The PDK used here is IHP SG13G2 with a modified .lib file: the timing, capacitance and power values were changed, while the .lef, .gds and wire RC files are unchanged. All results below are for the modified .lib, and differ from what the original PDK gives.

$ cat src/rtl/code_lock.sv
// code_lock: two-key serial code lock with entry timeout and a timed unlock window.
// Define LOCKOUT_EN to add a lockout state after three consecutive failed entries.
module code_lock #(
  parameter int unsigned          CODE_LEN       = 4,
  parameter logic [CODE_LEN-1:0]  CODE           = 4'b1011,
  parameter int unsigned          TIMEOUT        = 2_000_000,
  parameter int unsigned          OPEN_CYCLES    = 50_000_000,
  parameter int unsigned          LOCKOUT_CYCLES = 100_000_000
) (
  input  logic       sysclk,
  input  logic       reset_n,
  input  logic       X0_deb,
  input  logic       X1_deb,
  output logic       unlock,
  output logic       error,
  output logic       busy,
  output logic [4:0] bit_count
);

  function automatic int unsigned max_u(input int unsigned a, input int unsigned b);
    return (a > b) ? a : b;
  endfunction

  // One shared counter times ENTRY gaps, the OPEN window and the lockout window.
  localparam int unsigned CNT_MAX = max_u(max_u(TIMEOUT, OPEN_CYCLES), LOCKOUT_CYCLES);
  localparam int unsigned CNT_W   = (CNT_MAX > 1) ? $clog2(CNT_MAX) : 1;

  localparam logic [CNT_W-1:0] TIMEOUT_LAST = CNT_W'(TIMEOUT - 1);
  localparam logic [CNT_W-1:0] OPEN_LAST    = CNT_W'(OPEN_CYCLES - 1);
  localparam logic [4:0]       LAST_COUNT   = 5'(CODE_LEN - 1);

`ifdef LOCKOUT_EN
  localparam logic [CNT_W-1:0] LOCK_LAST = CNT_W'(LOCKOUT_CYCLES - 1);

  typedef enum logic [2:0] {
    S_IDLE,
    S_ENTRY,
    S_OPEN,
    S_FAIL,
    S_LOCKOUT
  } state_t;

  logic [1:0] fail_cnt;
`else
  typedef enum logic [1:0] {
    S_IDLE,
    S_ENTRY,
    S_OPEN,
    S_FAIL
  } state_t;
`endif

  state_t              state;
  logic [CODE_LEN-1:0] shreg;
  logic [CNT_W-1:0]    timer;

  logic                valid_key;
  logic                key_bit;
  logic                last_key;
  logic                timed_out;
  logic                match;
  logic                open_now;
  logic                fail_now;
  logic [CODE_LEN-1:0] shifted;

  // Both keys in the same cycle is ambiguous and is treated as no key.
  assign valid_key = X0_deb ^ X1_deb;
  assign key_bit   = X1_deb;

  // In IDLE the partial code starts from zeros; in ENTRY older bits move toward the MSB.
  assign shifted  = (state == S_IDLE) ? CODE_LEN'(key_bit) : CODE_LEN'({shreg, key_bit});
  assign match    = (shifted == CODE);
  assign last_key = (state == S_IDLE) ? (CODE_LEN == 1) : (bit_count == LAST_COUNT);

  assign timed_out = (state == S_ENTRY) && !valid_key && (timer == TIMEOUT_LAST);
  assign open_now  = (state == S_IDLE || state == S_ENTRY) && valid_key && last_key && match;
  assign fail_now  = ((state == S_IDLE || state == S_ENTRY) && valid_key && last_key && !match)
                     || timed_out;

  // NOTE: sequential state uses non-blocking assignments so every register samples pre-edge values.
  always_ff @(posedge sysclk or negedge reset_n) begin
    if (!reset_n) begin
      state     <= S_IDLE;
      shreg     <= '0;
      timer     <= '0;
      bit_count <= '0;
      unlock    <= 1'b0;
      error     <= 1'b0;
      busy      <= 1'b0;
`ifdef LOCKOUT_EN
      fail_cnt  <= '0;
`endif
    end else begin
      // NOTE: error defaults low every cycle, so it can only ever be a one-cycle pulse.
      error <= 1'b0;

      case (state)
        S_IDLE, S_ENTRY: begin
          if (open_now) begin
            state     <= S_OPEN;
            unlock    <= 1'b1;
            busy      <= 1'b1;
            shreg     <= '0;
            timer     <= '0;
            bit_count <= '0;
`ifdef LOCKOUT_EN
            fail_cnt  <= '0;
`endif
          end else if (fail_now) begin
            state     <= S_FAIL;
            error     <= 1'b1;
            busy      <= 1'b1;
            shreg     <= '0;
            timer     <= '0;
            bit_count <= '0;
`ifdef LOCKOUT_EN
            fail_cnt  <= fail_cnt + 2'd1;
`endif
          end else if (valid_key) begin
            state     <= S_ENTRY;
            busy      <= 1'b1;
            shreg     <= shifted;
            timer     <= '0;
            bit_count <= bit_count + 5'd1;
          end else if (state == S_ENTRY) begin
            timer <= timer + CNT_W'(1);
          end
        end

        S_OPEN: begin
          if (timer == OPEN_LAST) begin
            state  <= S_IDLE;
            unlock <= 1'b0;
            busy   <= 1'b0;
            timer  <= '0;
          end else begin
            timer <= timer + CNT_W'(1);
          end
        end

        S_FAIL: begin
          state <= S_IDLE;
          busy  <= 1'b0;
          timer <= '0;
`ifdef LOCKOUT_EN
          // Third consecutive failure: hold off all keys for the lockout window.
          if (fail_cnt == 2'd3) begin
            state <= S_LOCKOUT;
            busy  <= 1'b1;
          end
`endif
        end

`ifdef LOCKOUT_EN
        S_LOCKOUT: begin
          if (timer == LOCK_LAST) begin
            state    <= S_IDLE;
            busy     <= 1'b0;
            timer    <= '0;
            fail_cnt <= '0;
          end else begin
            timer <= timer + CNT_W'(1);
          end
        end
`endif

        default: begin
          state     <= S_IDLE;
          unlock    <= 1'b0;
          busy      <= 1'b0;
          shreg     <= '0;
          timer     <= '0;
          bit_count <= '0;
        end
      endcase
    end
  end

endmodule

$ cat config.mk
export PLATFORM = ihp-sg13g2
export DESIGN_NAME = code_lock
export DESIGN_NICKNAME = d
export VERILOG_FILES = /design/src/rtl/code_lock.sv
export SDC_FILE = /design/constraint.sdc
export NUM_CORES = 1
export LEC_CHECK = 0
export ABC_CLOCK_PERIOD_IN_PS = 2400
export BUFFER_PORTS_ARGS = -buffer_cell sg13g2_buf_1
export CORE_ASPECT_RATIO = 1.4
export CORE_MARGIN = 18
export CORE_UTILIZATION = 60
export DETAILED_ROUTE_END_ITERATION = 7
export LIB_FILES = /design/modified/sg13g2_stdcell_typ_1p20V_25C.lib
export PLACE_DENSITY = 0.92
export SLEW_MARGIN = 20
export SYNTH_ARGS = -nofsm -noshare
export SYNTH_HDL_FRONTEND = slang
export SYNTH_SLANG_ARGS = --single-unit
$ cat constraint.sdc
create_clock -name sysclk -period 2.4 [get_ports sysclk]
set_clock_uncertainty 0.2 [all_clocks]
set_input_delay 0.12 -clock sysclk [delete_from_list [all_inputs] [get_ports sysclk]]
set_output_delay 0.12 -clock sysclk [all_outputs]
set_load 0.005 [all_outputs]
$ cat ihp-sg13g2_excerpts/config.mk
# From ihp-sg13g2/config.mk (excerpt)
# The design's config.mk overrides what is set with ?=.
export DONT_USE_CELLS += \
sg13g2_lgcp_1 \
sg13g2_sighold \
sg13g2_slgcp_1 \
sg13g2_dfrbp_2
export MIN_ROUTING_LAYER    ?= Metal2
export MAX_ROUTING_LAYER    ?= Metal5
$ cat ihp-sg13g2_excerpts/tech.lef
# From ihp-sg13g2/lef/sg13g2_tech.lef (excerpt)
LAYER Metal1
  TYPE ROUTING ;
  DIRECTION HORIZONTAL ;
  PITCH 0.42 ;
  WIDTH 0.16 ;
END Metal1
LAYER Metal2
  TYPE ROUTING ;
  DIRECTION VERTICAL ;
  PITCH 0.48 ;
  WIDTH 0.20 ;
END Metal2
LAYER Metal3
  TYPE ROUTING ;
  DIRECTION HORIZONTAL ;
  PITCH 0.42 ;
  WIDTH 0.20 ;
END Metal3
LAYER Metal4
  TYPE ROUTING ;
  DIRECTION VERTICAL ;
  PITCH 0.48 ;
  WIDTH 0.20 ;
END Metal4
LAYER Metal5
  TYPE ROUTING ;
  DIRECTION HORIZONTAL ;
  PITCH 0.42 ;
  WIDTH 0.20 ;
END Metal5
# From ihp-sg13g2/lef/sg13g2_stdcell.lef (excerpt)
SITE CoreSite
  CLASS CORE ;
  SIZE 0.48 BY 3.78 ;
END CoreSite
$ cat ihp-sg13g2_excerpts/setRC.tcl
# From ihp-sg13g2/setRC.tcl (excerpt)
# Resistance in kohm and capacitance in pF, per um of wire. Final timing uses extracted values instead.
set_layer_rc -layer Metal2 -resistance 2.53519E-03 -capacitance 1.69121E-04
set_layer_rc -layer Metal3 -resistance 1.54329E-03 -capacitance 1.82832E-04
set_layer_rc -layer Metal4 -resistance 6.31424E-04 -capacitance 1.66454E-04
set_layer_rc -layer Metal5 -resistance 6.84051E-04 -capacitance 8.57431E-05
set_wire_rc -signal -resistance 2.07259E-03 -capacitance 1.73072E-04
set_wire_rc -clock -resistance 2.48603E-03 -capacitance 1.44812E-04
$ cat ihp-sg13g2_excerpts/modified/cells.lib
/* Modified .lib (not the original IHP SG13G2 values) */
/* An excerpt, not the whole library; the values are the modified ones that the flow read. It holds,
   for a selection of cell families, the type with the most instances after synthesis of the first
   run. Some cells of the worst setup path after layout of the first run are included. Some of that
   path's arcs have their delay table, with only the index points near the path's slews and loads.
   Where several tables fit an arc's edges, the slowest sets its delay; tables that set no delay on
   this path are left out. Further tables are examples, with their first few index points only.
   Other cells, attributes and tables are omitted. */
/* /design/modified/sg13g2_stdcell_typ_1p20V_25C.lib (modified) */
library (sg13g2_stdcell_typ_1p20V_25C) {
  delay_model : table_lookup;
  capacitive_load_unit (1,pf);
  leakage_power_unit : "1pW";
  time_unit : "1ns";
  voltage_unit : "1V";
  nom_voltage : 1.2;
  power_lut_template (POWER_7x7ds1) {
    variable_1 : input_transition_time;
    variable_2 : total_output_net_capacitance;
  }
  lu_table_template (TIMING_DELAY_7x7ds1) {
    variable_1 : input_net_transition;
    variable_2 : total_output_net_capacitance;
  }
  power_lut_template (passive_POWER_7x1ds1) {
    variable_1 : input_transition_time;
  }
  cell (sg13g2_a21oi_1) {
    area : 9.072;
    cell_leakage_power : 99.595;
    pin (Y) {
      direction : "output";
      function : "!((A1*A2)+B1)";
      timing () {
        related_pin : "A1";
        timing_sense : negative_unate;
        timing_type : combinational;
        cell_rise (TIMING_DELAY_7x7ds1) {
          index_1 ("0.0186, 0.0966, 0.174");
          index_2 ("0.001, 0.0234");
          values ( \
            "0.0806855, 0.307369", \
            "0.124954, 0.363199", \
            "0.149187, 0.410137" \
          );
        }
      }
    }
    pin (A1) {
      direction : "input";
      capacitance : 0.00346601;
    }
    pin (A2) {
      direction : "input";
      capacitance : 0.00350691;
    }
    pin (B1) {
      direction : "input";
      capacitance : 0.00331003;
    }
  }
  cell (sg13g2_and2_1) {
    area : 9.072;
    cell_leakage_power : 132.106;
    pin (X) {
      direction : "output";
      function : "(A*B)";
    }
    pin (A) {
      direction : "input";
      capacitance : 0.00231373;
    }
    pin (B) {
      direction : "input";
      capacitance : 0.00230787;
    }
  }
  cell (sg13g2_and4_1) {
    area : 14.5152;
    pin (X) {
      direction : "output";
      function : "(A*B*C*D)";
      timing () {
        related_pin : "B";
        timing_sense : positive_unate;
        timing_type : combinational;
        cell_rise (TIMING_DELAY_7x7ds1) {
          index_1 ("0.0186, 0.0966, 0.174");
          index_2 ("0.001, 0.0234");
          values ( \
            "0.176065, 0.2909", \
            "0.216723, 0.331952", \
            "0.249173, 0.366418" \
          );
        }
      }
    }
    pin (A) {
      direction : "input";
      capacitance : 0.00215649;
    }
    pin (B) {
      direction : "input";
      capacitance : 0.00227117;
    }
    pin (C) {
      direction : "input";
      capacitance : 0.00226698;
    }
    pin (D) {
      direction : "input";
      capacitance : 0.00227423;
    }
  }
  cell (sg13g2_buf_1) {
    area : 7.2576;
    pin (X) {
      direction : "output";
      function : "A";
      timing () {
        related_pin : "A";
        timing_sense : positive_unate;
        timing_type : combinational;
        cell_fall (TIMING_DELAY_7x7ds1) {
          index_1 ("0.174, 0.3294");
          index_2 ("0.001, 0.0234, 0.039");
          values ( \
            "0.164457, 0.255004, 0.309694", \
            "0.207051, 0.303559, 0.358101" \
          );
        }
      }
    }
    pin (A) {
      direction : "input";
      capacitance : 0.0024671;
    }
  }
  cell (sg13g2_buf_4) {
    area : 14.5152;
    cell_leakage_power : 263.136;
    pin (X) {
      direction : "output";
      function : "A";
    }
    pin (A) {
      direction : "input";
      capacitance : 0.00403534;
    }
  }
  cell (sg13g2_dfrbpq_1) {
    area : 48.9888;
    cell_leakage_power : 837.246;
    pin (Q) {
      direction : "output";
      function : "IQ";
      timing () {
        related_pin : "CLK";
        timing_sense : non_unate;
        timing_type : rising_edge;
        cell_rise (TIMING_DELAY_7x7ds1) {
          index_1 ("0.0186, 0.0966, 0.174");
          index_2 ("0.001, 0.0234");
          values ( \
            "0.203206, 0.288023", \
            "0.252048, 0.337613", \
            "0.285418, 0.370825" \
          );
        }
      }
    }
    pin (CLK) {
      direction : "input";
      capacitance : 0.0034621;
      internal_power () {
        rise_power (passive_POWER_7x1ds1) {
          index_1 ("0.0186, 0.0966");
          values ( \
            "0.0110468, 0.0106605" \
          );
        }
      }
    }
    pin (D) {
      direction : "input";
      capacitance : 0.00177452;
    }
    pin (RESET_B) {
      direction : "input";
      capacitance : 0.00635832;
    }
    ff (IQ,IQN) {
      clear : "RESET_B'";
      clocked_on : "CLK";
      next_state : "D";
    }
  }
  cell (sg13g2_inv_1) {
    area : 5.4432;
    cell_leakage_power : 105.845;
    pin (Y) {
      direction : "output";
      function : "!(A)";
      timing () {
        related_pin : "A";
        timing_sense : negative_unate;
        timing_type : combinational;
        cell_rise (TIMING_DELAY_7x7ds1) {
          index_1 ("0.0186, 0.0966, 0.174");
          index_2 ("0.001, 0.0234, 0.039");
          values ( \
            "0.0370165, 0.152814, 0.230647", \
            "0.0717001, 0.229282, 0.310216", \
            "0.0890267, 0.289854, 0.380227" \
          );
        }
      }
    }
    pin (A) {
      direction : "input";
      capacitance : 0.00358431;
    }
  }
  cell (sg13g2_mux2_1) {
    area : 18.144;
    cell_leakage_power : 339.948;
    pin (X) {
      direction : "output";
      function : "(!S*A0)+(S*A1)";
      timing () {
        related_pin : "A0";
        timing_sense : positive_unate;
        timing_type : combinational;
        cell_rise (TIMING_DELAY_7x7ds1) {
          index_1 ("0.0186, 0.0966");
          index_2 ("0.001, 0.0234");
          values ( \
            "0.133751, 0.25331", \
            "0.193875, 0.313996" \
          );
        }
      }
    }
    pin (A0) {
      direction : "input";
      capacitance : 0.00280836;
    }
    pin (A1) {
      direction : "input";
      capacitance : 0.00291346;
    }
    pin (S) {
      direction : "input";
      capacitance : 0.00510081;
    }
  }
  cell (sg13g2_nand2_1) {
    area : 7.2576;
    cell_leakage_power : 137.305;
    pin (Y) {
      direction : "output";
      function : "!(A*B)";
    }
    pin (A) {
      direction : "input";
      capacitance : 0.0031168;
    }
    pin (B) {
      direction : "input";
      capacitance : 0.00321637;
    }
  }
  cell (sg13g2_nand4_1) {
    area : 10.8864;
    pin (Y) {
      direction : "output";
      function : "!(A*B*C*D)";
      timing () {
        related_pin : "B";
        timing_sense : negative_unate;
        timing_type : combinational;
        cell_fall (TIMING_DELAY_7x7ds1) {
          index_1 ("0.174, 0.3294");
          index_2 ("0.001, 0.0234");
          values ( \
            "0.117847, 0.317827", \
            "0.145011, 0.374165" \
          );
        }
      }
    }
    pin (A) {
      direction : "input";
      capacitance : 0.00310071;
    }
    pin (B) {
      direction : "input";
      capacitance : 0.00325117;
    }
    pin (C) {
      direction : "input";
      capacitance : 0.0032714;
    }
    pin (D) {
      direction : "input";
      capacitance : 0.00323929;
    }
  }
  cell (sg13g2_nor2_1) {
    area : 7.2576;
    cell_leakage_power : 92.8743;
    pin (Y) {
      direction : "output";
      function : "!(A+B)";
      timing () {
        related_pin : "B";
        timing_sense : negative_unate;
        timing_type : combinational;
        cell_rise (TIMING_DELAY_7x7ds1) {
          index_1 ("0.0966, 0.174");
          index_2 ("0.001, 0.0234");
          values ( \
            "0.0979747, 0.341356", \
            "0.118733, 0.397234" \
          );
        }
      }
      internal_power () {
        related_pin : "B";
        rise_power (POWER_7x7ds1) {
          index_1 ("0.0186, 0.0966, 0.174");
          index_2 ("0.001, 0.0234, 0.039");
          values ( \
            "0.00285555, 0.00338965, 0.00339286", \
            "0.00274891, 0.00306585, 0.00311126", \
            "0.0029459, 0.00303757, 0.00306191" \
          );
        }
      }
    }
    pin (A) {
      direction : "input";
      capacitance : 0.00297987;
    }
    pin (B) {
      direction : "input";
      capacitance : 0.00286068;
    }
  }
  cell (sg13g2_o21ai_1) {
    area : 9.072;
    cell_leakage_power : 115.242;
    pin (Y) {
      direction : "output";
      function : "!((A1+A2)*B1)";
      timing () {
        related_pin : "A1";
        timing_sense : negative_unate;
        timing_type : combinational;
        cell_rise (TIMING_DELAY_7x7ds1) {
          index_1 ("0.0186, 0.0966");
          index_2 ("0.001, 0.0234, 0.039");
          values ( \
            "0.12633, 0.422655, 0.62556", \
            "0.180208, 0.4839, 0.68734" \
          );
        }
      }
    }
    pin (A1) {
      direction : "input";
      capacitance : 0.00286582;
    }
    pin (A2) {
      direction : "input";
      capacitance : 0.00283951;
    }
    pin (B1) {
      direction : "input";
      capacitance : 0.00272819;
    }
  }
  cell (sg13g2_or2_1) {
    area : 9.072;
    cell_leakage_power : 197.619;
    pin (X) {
      direction : "output";
      function : "(A+B)";
      timing () {
        related_pin : "A";
        timing_sense : positive_unate;
        timing_type : combinational;
        cell_rise (TIMING_DELAY_7x7ds1) {
          index_1 ("0.0186, 0.0966");
          index_2 ("0.001, 0.0234, 0.039");
          values ( \
            "0.0941324, 0.204309, 0.276843", \
            "0.156196, 0.267247, 0.339868" \
          );
        }
      }
    }
    pin (A) {
      direction : "input";
      capacitance : 0.00246875;
    }
    pin (B) {
      direction : "input";
      capacitance : 0.00229712;
    }
  }
  cell (sg13g2_xnor2_1) {
    area : 14.5152;
    cell_leakage_power : 159.709;
    pin (Y) {
      direction : "output";
      function : "!(A^B)";
      timing () {
        related_pin : "B";
        timing_sense : positive_unate;
        timing_type : combinational;
        when : "A";
        cell_rise (TIMING_DELAY_7x7ds1) {
          index_1 ("0.0966, 0.174, 0.3294");
          index_2 ("0.001, 0.0234");
          values ( \
            "0.14548, 0.24456", \
            "0.176435, 0.276811", \
            "0.220158, 0.324155" \
          );
        }
      }
      internal_power () {
        related_pin : "B";
        rise_power (POWER_7x7ds1) {
          index_1 ("0.0186, 0.0966");
          index_2 ("0.001, 0.0234, 0.039");
          values ( \
            "0.00946605, 0.0094267, 0.00921194", \
            "0.00906479, 0.00925239, 0.0092068" \
          );
        }
      }
    }
    pin (A) {
      direction : "input";
      capacitance : 0.00674615;
    }
    pin (B) {
      direction : "input";
      capacitance : 0.00610597;
    }
  }
}
Results with the modified .lib:
# Word level (Yosys, flattened, before mapping)
# Index checks and enable logic that the tools add are counted.
[totals]
regBits = 40
latchBits = 0
mem_bits_rw = 0
rom_bits = 0
in_bits = 4
word_cells = 67
mem_count = 0
[op_classes]
addsub = 2
mul = 0
div = 0
magnitude_cmp = 0
n_eq_ne = 11
n_shift = 0
mux = 29
bitwise_logic = 1
n_reduce_logical = 17
[ops]
columns = ["operator", "count"]
rows = [
  ["$mux W27", 5],
  ["$pmux W27 S3", 1],
  ["$add A27 B1 Y27 const B", 1],
  ["$eq A27 B21 Y1 const B", 1],
  ["$eq A27 B26 Y1 const B", 1],
  ["$mux W5", 3],
  ["$mux W1", 9],
  ["$mux W3", 3],
  ["$mux W2", 4],
  ["$logic_and A1 B1 Y1", 6],
  ["$pmux W2 S3", 1],
  ["$add A5 B1 Y5 const B", 1],
  ["$eq A5 B2 Y1 const B", 1],
  ["$ne A5 B5 Y1 const B", 1],
  ["$eq A2 B2 Y1 const B", 2],
  ["$eq A4 B4 Y1 const B", 1],
  ["$mux W4", 1],
  ["$ne A2 B2 Y1 const B", 2],
  ["$ne A4 B4 Y1 const B", 1],
  ["$reduce_and A2 Y1", 2],
  ["$pmux W1 S3", 1],
  ["$reduce_and A3 Y1", 1],
  ["$reduce_bool A3 Y1", 1],
  ["$eq A2 B1 Y1 const B", 1],
  ["other kinds (7)", 9],
]

# Longest topological paths before layout
# Gate-level depths: netlist of the first run.
[logic_depth]
ltp_word = 9
ltp_mapped = 8
depth_no_buf = 6

# Least setup slack after synthesis of the first run
# OpenSTA, ideal clock, no wires.
[synth_timing]
path_type = "register to register"
from = "reg timer[20]"
to = "reg state[0]"
arrival_time_ps = 1850
slack_ps = 178
stages_incl_launch_ff = 8
n_path_buf = 1
path_cell_list = "dfrbpq_1 > and2_2 > nand4_1 > nor4_2 > a21o_1 > a21o_1 > buf_4 > mux2_1"
[synth_between]
elab_chain_cells = 6
elab_cells_between_ends = 10
cone_classes = "eq/ne (4); mux (3); reduce/logical (3)"
[synth_rtl]
columns = ["item", "line", "rtl"]
rows = [
  ["start, declared", "55", "logic [CNT_W-1:0] timer;"],
  ["start signal, assigned", "126", "timer <= timer + CNT_W'(1);"],
  ["start signal, assigned", "137", "timer <= timer + CNT_W'(1);"],
  ["$eq A27 B21 Y1", "75", "assign timed_out = (state == S_ENTRY) && !valid_key && (timer == TIMEOUT_LAST);"],
  ["$logic_and A1 B1 Y1", "75", ""],
  ["$logic_or A1 B1 Y1", "78", "|| timed_out;"],
  ["$mux W2", "109", "end else if (fail_now) begin"],
  ["$mux W2", "99", "if (open_now) begin"],
  ["$pmux W2 S3", "97", "case (state)"],
  ["end signal, assigned", "83", "state <= S_IDLE;"],
  ["end signal, assigned", "100", "state <= S_OPEN;"],
  ["end signal, assigned", "110", "state <= S_FAIL;"],
  ["end, declared", "53", "state_t state;"],
]
# Several ways; a longest one is shown, not always the timed one.
# A chain may end at the register's enable or synchronous reset.

# Worst setup path after layout of the first run
[layout_timing]
from = "reg timer[4]"
to = "reg timer[24]"
[layout_between]
elab_chain_cells = 6
elab_cells_between_ends = 12
cone_classes = "add/sub (1); eq/ne (3); mux (6); reduce/logical (2)"
[layout_rtl]
columns = ["item", "line"]
rows = [
  ["$add A27 B1 Y27 or $eq A27 B21 Y1 (tied branches)", "126, 137, 75"],
  ["$mux W27 or $logic_and A1 B1 Y1 (tied branches)", "125, 75"],
  ["$mux W27 or $logic_or A1 B1 Y1 (tied branches)", "119, 78"],
  ["$mux W27", "109"],
  ["$mux W27", "99"],
  ["$pmux W27 S3", "97"],
]
# Several ways; a longest one is shown, not always the timed one. The select of a mux whose other input is x is not followed.

# The excerpt's cells in the synthesized netlist of the first run
[synth_cell_usage]
columns = ["lib_cell", "count", "area_um2"]
rows = [
  ["dfrbpq_1", 40, 1959.6],
  ["nor2_1", 35, 254.0],
  ["nand2_1", 21, 152.4],
  ["xnor2_1", 16, 232.2],
  ["inv_1", 10, 54.4],
  ["nand4_1", 8, 87.1],
  ["o21ai_1", 8, 72.6],
  ["a21oi_1", 6, 54.4],
  ["and2_1", 6, 54.4],
  ["buf_4", 4, 58.1],
  ["and4_1", 3, 43.5],
  ["or2_1", 2, 18.1],
  ["buf_1", 2, 14.5],
  ["mux2_1", 1, 18.1],
  ["types not in the excerpt (18)", 62, 747.5],
  ["total", 224, 3821.1],
]

# Cell delays on the worst setup path of the routed design of the first run
# Loads are pin plus wire capacitance. Wire resistance can move a delay away from a plain table lookup.
[layout_path_start]
path_type = "register to register"
launch_clock_arrival_ns = 0.3872
[layout_arcs]
columns = ["lib_cell", "arc", "edge_in_out", "wire_delay_in_ns", "input_slew_ns", "load_cap_pF", "cell_delay_ns", "t_out_ns"]
rows = [
  ["dfrbpq_1", "CLK->Q", "rise->rise", 0.0000, 0.0743, 0.0233, 0.3229, 0.7101],
  ["and4_1", "B->X", "rise->rise", 0.0001, 0.1309, 0.0187, 0.3226, 1.0328],
  ["nor2b_1", "B_N->Y", "rise->rise", 0.0002, 0.1372, 0.0101, 0.2857, 1.3186],
  ["nand4_1", "B->Y", "rise->fall", 0.0001, 0.2115, 0.0160, 0.2625, 1.5812],
  ["buf_1", "A->X", "fall->fall", 0.0004, 0.2228, 0.0184, 0.2494, 1.8310],
  ["nor2_1", "B->Y", "fall->rise", 0.0001, 0.1075, 0.0102, 0.2031, 2.0341],
  ["xnor2_1", "B->Y", "rise->rise", 0.0002, 0.1860, 0.0044, 0.1949, 2.2292],
  ["nor2_1", "B->Y", "rise->fall", 0.0000, 0.1350, 0.0026, 0.0924, 2.3216],
]
[layout_path_end]
arrival_time_ns = 2.3216
required_ns = 2.4278
slack_ns = 0.1062

Results with the modified .lib:
==> flow_summary.yaml, run 1 <==
sta:
  worstMarginPinSlew_ps: 432
  hold_viol_final: 0
  final_max_slew_viol_count: 0
  setup_viol: 0
  fmax_ghz: 0.436
  finalCriticalPeriod_ps: 2290
  drv_fanout: 0
  setup_slack_ps: 106
  slew_headroom: 0.828
  post-route-period-util: 0.956
  rsz0062_at_grt: "true"
cts:
  cts.sinks: 40
  cts_buffers: 9
  clock-root-buffer: "buf_4"
  cts_buffer_depth: 2
  htreeDepth: 3
  cts.clk_slew.worst_paths_ps: 70
  cts_tree: "done"
  clk_latency_ps: 390
synthesis:
  yosysTopAreaCellShare: 0.513
  synth_compound_area_frac: 0.0537
  yosys.area.top_type: "dfrbpq_1"
  syn_avg_cell_area_sq_um: 17.1
  synth_area_sq_um: 3820
  synthSimpleGateAreaFrac: 0.283
  ys_ff_latch: 40
  syn-num-nets: 228
  muxShareOfSynthArea: 0.00475
  netlist-cell-type-count: 32
  synth_comb_area_leader: "simple AND/OR/NAND/NOR gates"
  seq_area_frac_synth: 0.513
  ys.flop_type: "dfrbpq_1"
  synth_area_leaders: "dfrbpq_1 51%, nor2_1 6.6%, xnor2_1 6.1%"
  yosys.area_share.xor_xnor: 0.110
  yosysWarningCount: 1
  syn_inst: 224
cells_and_area:
  fillers: 283
  fin_nets: 272
  diodes: 0
  layout_commonest_cell: "dfrbpq_1"
  areaGrowthSynthToFinish_pct: 9.92
  final_cell_mix: "40 x dfrbpq_1, 35 x buf_1, 34 x nor2_1"
  fin_cells: 266
  drive_above_1_share: 0.0940
power:
  comb_power_share: 0.165
  p_seq_frac: 0.672
  p_per_area_nw_per_um2: 387
  power_leakage_uw: 0.172
  p_sw_frac: 0.237
  p_sw_uw: 385
  p_int_uw: 1240
  peakVddDrop_uv: 3060
  power_frac_clock: 0.163
place:
  io_buffer_count: 11
  post-dp-hpwl_um: 4840
  gp_congestion: 0.482
  placed_cells: 253
  dpl_worst_slack_ps: -3.09
global_routing:
  overflow: 0
  antenna_found_initial: 0
  track_usage: 0.0686
  grt_max_degree: 9
  grt_pass1_vias: 1704
  grt_pass1_wl_um: 10200
hold_path:
  min_to: "shreg[0]"
  hold_depth: 4
  hold_path_startpoint: "X1_deb"
  min_path_type: "primary input to flop"
routing:
  drt_iter0_drc: 115
  drt_wl_total_um: 6320
  drc_errors: 0
  vias: 1710
  wl_per_cell_um: 23.8
  via_per_inst: 6.43
  dr.pass1.iters: 4
  ant_nets: 0
floorplanning:
  io_pins: 12
  die_area_sq_um: 13500
  die_h_um: 130
  rows: 24
  start_util: 0.627
  die_x_um: 103
  core_area_sq_um: 6100
  tap_cells: 0
critical_path:
  r2r_end: "timer[24]"
  cp-start-kind: "flop"
  worstPathArrival_ps: 2320
  critical_path.endpoint_type: "flop"
  worstPathMaxFanout: 4
  critical_path_class: "flop to flop"
  cp.required_ps: 2430
  reg2reg_from: "timer[4]"
  rrSetupSlack_ps: 110
  rr_worst_depth: 7
status:
  status: "completed"
flow_run:
  drv_cap: 0
cells in the mapped netlist (2+ instances only):
cell      instances
and3_1            3
buf_1             2
nor3_1            8
and4_1            3
nand4_1           8
and2_1            6
a21o_1            5
xnor2_1          16
nor4_1            8
dfrbpq_1         40
nor2_1           35
inv_1            10
a21oi_1           6
xor2_1           13
nand2_1          21
buf_4             4
or2_1             2
nor4_2            3
nor2b_1           2
nand3_1           8
nand2b_1          3
o21ai_1           8
worst max-delay path: stages, from the launching register on:
cell      delay (ps)
dfrbpq_1         320
and4_1           320
nor2b_1          290
nand4_1          260
buf_1            250
nor2_1           200
xnor2_1          190
nor2_1            90
stage by stage:
step	hold slack [ps]	utilization	power, uW	area, sq um	TNS, ps
2_1_floorplan	46.1	-	1280	3820	0
3_3_place_gp	196	0.657	1360	4010	0
3_5_place_dp	232	0.657	1370	4010	-3.09
4_1_cts	73.3	0.682	1630	4160	0
5_1_grt	92.5	0.689	1700	4200	-21.0
6_report	87.5	0.689	1620	4200	0
kinds of logic after synthesis:
group	count (synthesis)
simple gates	117
flops	40
xor+xnor	29
compound gates	20
buf+inv	17
mux	1
what timing repair did:
item	in CTS	in global routing
hold buffers	1	0
setup buffers	0	3
gates cloned	0	0
pin swaps	0	3
hold endpoints to repair	2	0
gates resized for setup	1	4
endpoints found under the setup margin	1	14
how the worst max path moves through the flow:
stage,from,endpoint,slack (ps)
detailed placement,timer[12],timer[24],-3
CTS,timer[16],timer[12],10
floorplan,timer[20],state[0],180
global placement,timer[16],timer[23],100
finish,timer[4],timer[24],110
global route,timer[12],shreg[0],-10
final cells by class:
cell class | count | area, sq um | area share
Sequential cell | 40 | 1960 | 0.467
Multi-Input combinational cell | 167 | 1750 | 0.416
Timing Repair Buffer | 40 | 307 | 0.0730
Clock buffer | 9 | 131 | 0.0311
Inverter | 10 | 54.4 | 0.0130
sequential cells by signal, summed over array words and instances, names as in the netlist:
name       count
timer         27
bit_count      5
shreg          3
state          2
busy           1
error          1
unlock         1
power groups by stage:
stage	Clock, uW	Combinational [uW]	Sequential (uW)
floorplan	0	185	1100
global placement	0	255	1110
detailed placement	0	264	1110
CTS	273	268	1090
global route	294	304	1100
finish	264	268	1090
layer usage:
metal | part of all wire | wire [um] | GRT usage
Metal2 | 0.56 | 3510 | 0.187
Metal5 | 0 | 0 | 0
Metal3 | 0.36 | 2300 | 0.0908
Metal4 | 0.080 | 506 | 0.00956
(Power assumes the default switching activity.)
==> inputs of run 2 (changes only) <==
Settings changed: CORE_MARGIN 18 to not set.
Results with the modified .lib:
==> flow_summary.yaml, run 2 (synthesized netlist as in run 1, its figures left out) <==
global_routing:
  grt_max_degree: 9
  grt_pass1_wl_um: 9890
  overflow: 0
  grt_pass1_vias: 1656
  antenna_found_initial: 0
  track_usage: 0.0705
cells_and_area:
  reg.largest.list: "timer x27, bit_count x5, shreg x3"
  diodes: 0
  layout_commonest_cell: "dfrbpq_1"
  fin_nets: 264
  final_cell_mix: "40 x dfrbpq_1, 34 x nor2_1, 28 x buf_1"
  largest_reg_flops: 27
  finalInstanceArea_sq_um: 4160
  drive_above_1_share: 0.0969
  fin_cells: 258
  regMostFlops: "timer"
  areaGrowthSynthToFinish_pct: 8.78
cts:
  cts_buffers: 9
  clock-root-buffer: "buf_4"
  cts.clk_slew.worst_paths_ps: 70
  clk_latency_ps: 400
  cts_tree: "done"
  htreeDepth: 3
  cts_buffer_depth: 2
  cts.sinks: 40
power:
  peakVddDrop_uv: 2950
  power_frac_clock: 0.160
  power_leakage_uw: 0.171
  comb_power_share: 0.171
  p_per_area_nw_per_um2: 394
  p_sw_frac: 0.241
  p_sw_uw: 395
  p_seq_frac: 0.669
  p_int_uw: 1240
hold_path:
  min_path_type: "primary input to flop"
critical_path:
  rr_worst_depth: 6
  crit_start: "timer[12]"
  reg2reg_from: "timer[12]"
  cp-start-kind: "flop"
  worstPathArrival_ps: 2350
  rrSetupSlack_ps: 100
  setup.worst_path.end: "shreg[0]"
  worstPathMaxFanout: 5
  critical_path_class: "flop to flop"
  r2r_end: "shreg[0]"
  critical_path.endpoint_type: "flop"
  cp.required_ps: 2440
place:
  placed_cells: 248
  io_buffer_count: 11
  place_area_sq_um: 3980
  gp_congestion: 0.472
  post-dp-hpwl_um: 4650
sta:
  finalCriticalPeriod_ps: 2300
  worstMarginPinSlew_ps: 397
  fmax_ghz: 0.434
  setup_viol: 0
  hold_viol_final: 0
  post-route-period-util: 0.960
  final_max_slew_viol_count: 0
  drv_fanout: 0
  slew_headroom: 0.842
floorplanning:
  die_h_um: 129
  tap_cells: 0
  io_pins: 12
  die_x_um: 102
  rows: 24
  die_area_sq_um: 13300
  start_util: 0.631
  core_area_sq_um: 6050
routing:
  via_per_inst: 6.66
  wl_per_cell_um: 23.9
  dr.pass1.iters: 4
  drc_errors: 0
  vias: 1719
  drt_iter0_drc: 154
  drt_wl_total_um: 6170
  ant_nets: 0
status:
  status: "completed"
flow_run:
  drv_cap: 0
==> run 2: power groups by stage <==
stage / clock network, uW / logic (uW) / registers [uW]
final: 262 / 280 / 1100
after global placement: 0 / 253 / 1100
after floorplan: 0 / 185 / 1100
after detailed placement: 0 / 264 / 1110
after CTS: 268 / 272 / 1090
after global routing: 294 / 314 / 1100
==> run 2: worst min-delay path by stage <==
stage | from | end | slack, ps | cells after the start
2_1_floorplan | reset_n | bit_count[0] | 50 | 0
3_3_place_gp | shreg[2] | shreg[2] | 200 | 2
3_5_place_dp | unlock | unlock | 230 | 2
4_1_cts | X1_deb | unlock | 70 | 5
5_1_grt | X1_deb | unlock | 80 | 5
6_report | X1_deb | unlock | 70 | 5
==> run 2: critical path, stage by stage, from the launching register on <==
cell      delay [ps]
dfrbpq_1         320
nor4_2           290
nand4_1          230
nor3_1           380
o21ai_1          270
buf_4            220
a21o_1           220
==> run 2: per-layer routing <==
layer | wire, um | GRT usage
Metal2 | 3510 | 0.211
Metal3 | 2260 | 0.0891
Metal4 | 390 | 0.00272
Metal5 | 12 | 0
==> run 2: stage by stage <==
step                      power, uW  TNS [ps]  hold slack (ps)  utilization  setup WS, ps
after floorplan                1280         0             46.1            -           178
after global placement         1360         0              200        0.658          93.5
after detailed placement       1380         0              235        0.658          71.6
after CTS                      1630         0             65.8        0.680          22.2
after global routing           1710      -168             81.2        0.687         -44.5
final                          1640         0             71.3        0.687          96.3
==> run 2: repair_timing <==
action / CTS / global route
hold buffers: 0 / 0
endpoints found under the setup margin: 0 / 16
resized for setup: 0 / 5
setup buffers: 0 / 1
==> run 2: final cells by class <==
cell class,instances,area (sq um)
clock buffer,9,131
fill,283,1900
inverter,10,54.4
multi-input combinational,167,1750
sequential,40,1960
timing repair buffer,32,259
==> inputs of run 3 (changes only) <==
Settings changed: ABC_CLOCK_PERIOD_IN_PS 2400 to 2600.
Clock period 2.4 ns to 2.6 ns, I/O delays scaled along.
Results with the modified .lib:
==> flow_summary.yaml, run 3 (synthesized netlist as in run 1, its figures left out) <==
critical_path:
  reg2reg_from: "timer[16]"
  crit_buf_inv: 1
  cp-start-kind: "flop"
  critical_path_class: "flop to flop"
  r2r_end: "timer[25]"
  max_stage_delay_ps: 330
  crit_chain: "nor4_1, nand3_1, nor2_1, nand2_1, o21ai_1, buf_1, nor2_1"
  worstPathArrival_ps: 2440
  rrSetupSlack_ps: 180
  critical_path.endpoint_type: "flop"
  rr_worst_depth: 7
  worstPathMaxFanout: 7
  crit_family: "simple AND/OR/NAND/NOR gates"
  critical_path.slowest_cell: "nor4_1"
  cp.required_ps: 2620
  cpMostUsedCell: "nor2_1"
sta:
  setup_slack_ps: 179
  drv_fanout: 0
  worstMarginPinSlew_ps: 603
  whs_ps: 94.9
  finalCriticalPeriod_ps: 2420
  setup_tns_ps: 0
  post-route-period-util: 0.931
  final_max_slew_viol_count: 0
  setup_viol: 0
  hold_viol_final: 0
  slew_headroom: 0.759
  rsz0062_at_grt: "false"
  fmax_ghz: 0.413
routing:
  wirelength_metal2_um: 3410
  ant_nets: 0
  drt_iter0_drc: 117
  drt_wl_total_um: 5960
  vias: 1663
  dr_wl_metal4_um: 373
  drc_errors: 0
  wl_per_cell_um: 23.5
  dr.pass1.iters: 4
  via_per_inst: 6.55
  top_layer_used: "Metal5"
  wl_metal3_um: 2170
cts:
  cts_setup_buffers: 0
  cts_buffer_depth: 2
  cts_buffers: 9
  cts.clk_slew.worst_paths_ps: 70
  clock-root-buffer: "buf_4"
  htreeDepth: 3
  cts.sinks: 40
  clk_latency_ps: 390
  cts_tree: "done"
hold_path:
  min_path_type: "primary input to flop"
  hold_path_startpoint: "X1_deb"
  hold_depth: 4
  min_to: "shreg[0]"
global_routing:
  grt_max_degree: 9
  grt_pass1_vias: 1613
  antenna_found_initial: 0
  overflow: 0
  track_usage: 0.0692
  grt_pass1_wl_um: 9870
floorplanning:
  io_pins: 12
  rows: 24
  die_h_um: 129
  die_x_um: 102
  core_area_sq_um: 6050
  die_area_sq_um: 13300
  start_util: 0.631
  tap_cells: 0
cells_and_area:
  layout_commonest_cell: "dfrbpq_1"
  fin_nets: 260
  reg.largest.list: "timer x27, bit_count x5, shreg x3"
  diodes: 0
  largest_reg_flops: 27
  final_cell_mix: "40 x dfrbpq_1, 35 x nor2_1, 25 x buf_1"
  regMostFlops: "timer"
  drive_above_1_share: 0.0787
  fillers: 293
  areaGrowthSynthToFinish_pct: 6.98
power:
  power_leakage_uw: 0.174
  power.total_uw: 1490
  peakVddDrop_uv: 4670
  p_per_area_nw_per_um2: 365
status:
  status: "completed"
place:
  post-dp-hpwl_um: 4600
  io_buffer_count: 11
  dpl_worst_slack_ps: 129
  gp_congestion: 0.472
flow_run:
  drv_cap: 0
run 3: changes by cell type in the layout (fill, tap and decap cells not counted):
cell	previous run	this run
buf_8	1	0
dlygate4sd3_1	0	1
nor4_2	5	3
buf_4	10	9
nor2_1	34	35
nor2_2	2	1
buf_1	28	25
nor4_1	6	8
run 3: through the flow:
stage / utilization / cell area (sq um) / std cells
floorplan: - / 3820 / 224
global placement: 0.651 / 3940 / 244
detailed placement: 0.651 / 3940 / 244
CTS: 0.675 / 4090 / 254
global route: 0.675 / 4090 / 254
finish: 0.675 / 4090 / 254
run 3: metal layers:
layer   up-vias  track usage
Metal1      853            -
Metal2      744        0.208
Metal3       64       0.0880
Metal4        2      0.00117
Metal5        -            0
run 3: layout make-up:
type | count | area, sq um | share of cell area
inverter | 10 | 54.4 | 0.0133
clock buffer | 9 | 131 | 0.0320
timing repair buffer | 28 | 216 | 0.0528
sequential | 40 | 1960 | 0.479
multi-input combinational | 167 | 1730 | 0.423
run 3: worst max-delay path by stage:
stage                     startpoint   endpoint  slack [ps]  depth (start not counted)
final                      timer[16]  timer[25]         180                          7
after global routing        timer[8]  timer[25]           8                          7
after CTS                  timer[20]   state[0]         120                          6
after detailed placement   timer[20]   state[0]         130                          6
after global placement     timer[20]   state[0]         250                          6
after floorplan            timer[20]   state[0]         380                          7
run 3: worst reg2reg max path: stages (launching register included):
cell      delay [ps]
dfrbpq_1         310
nor4_1           330
nand3_1          180
nor2_1           300
nand2_1          170
o21ai_1          290
buf_1            320
nor2_1           150
run 3: repair_timing:
item                                    4_1_cts  5_1_grt
gates resized for setup                       0        1
hold buffers                                  1        0
hold endpoints to repair                      3        0
endpoints found under the setup margin        0        1
run 3: report_power, final:
part | total, uW | switching, uW | internal (uW)
sequential | 1000 | 53.1 | 951
combinational | 250 | 158 | 92.1
clock | 240 | 142 | 97.1
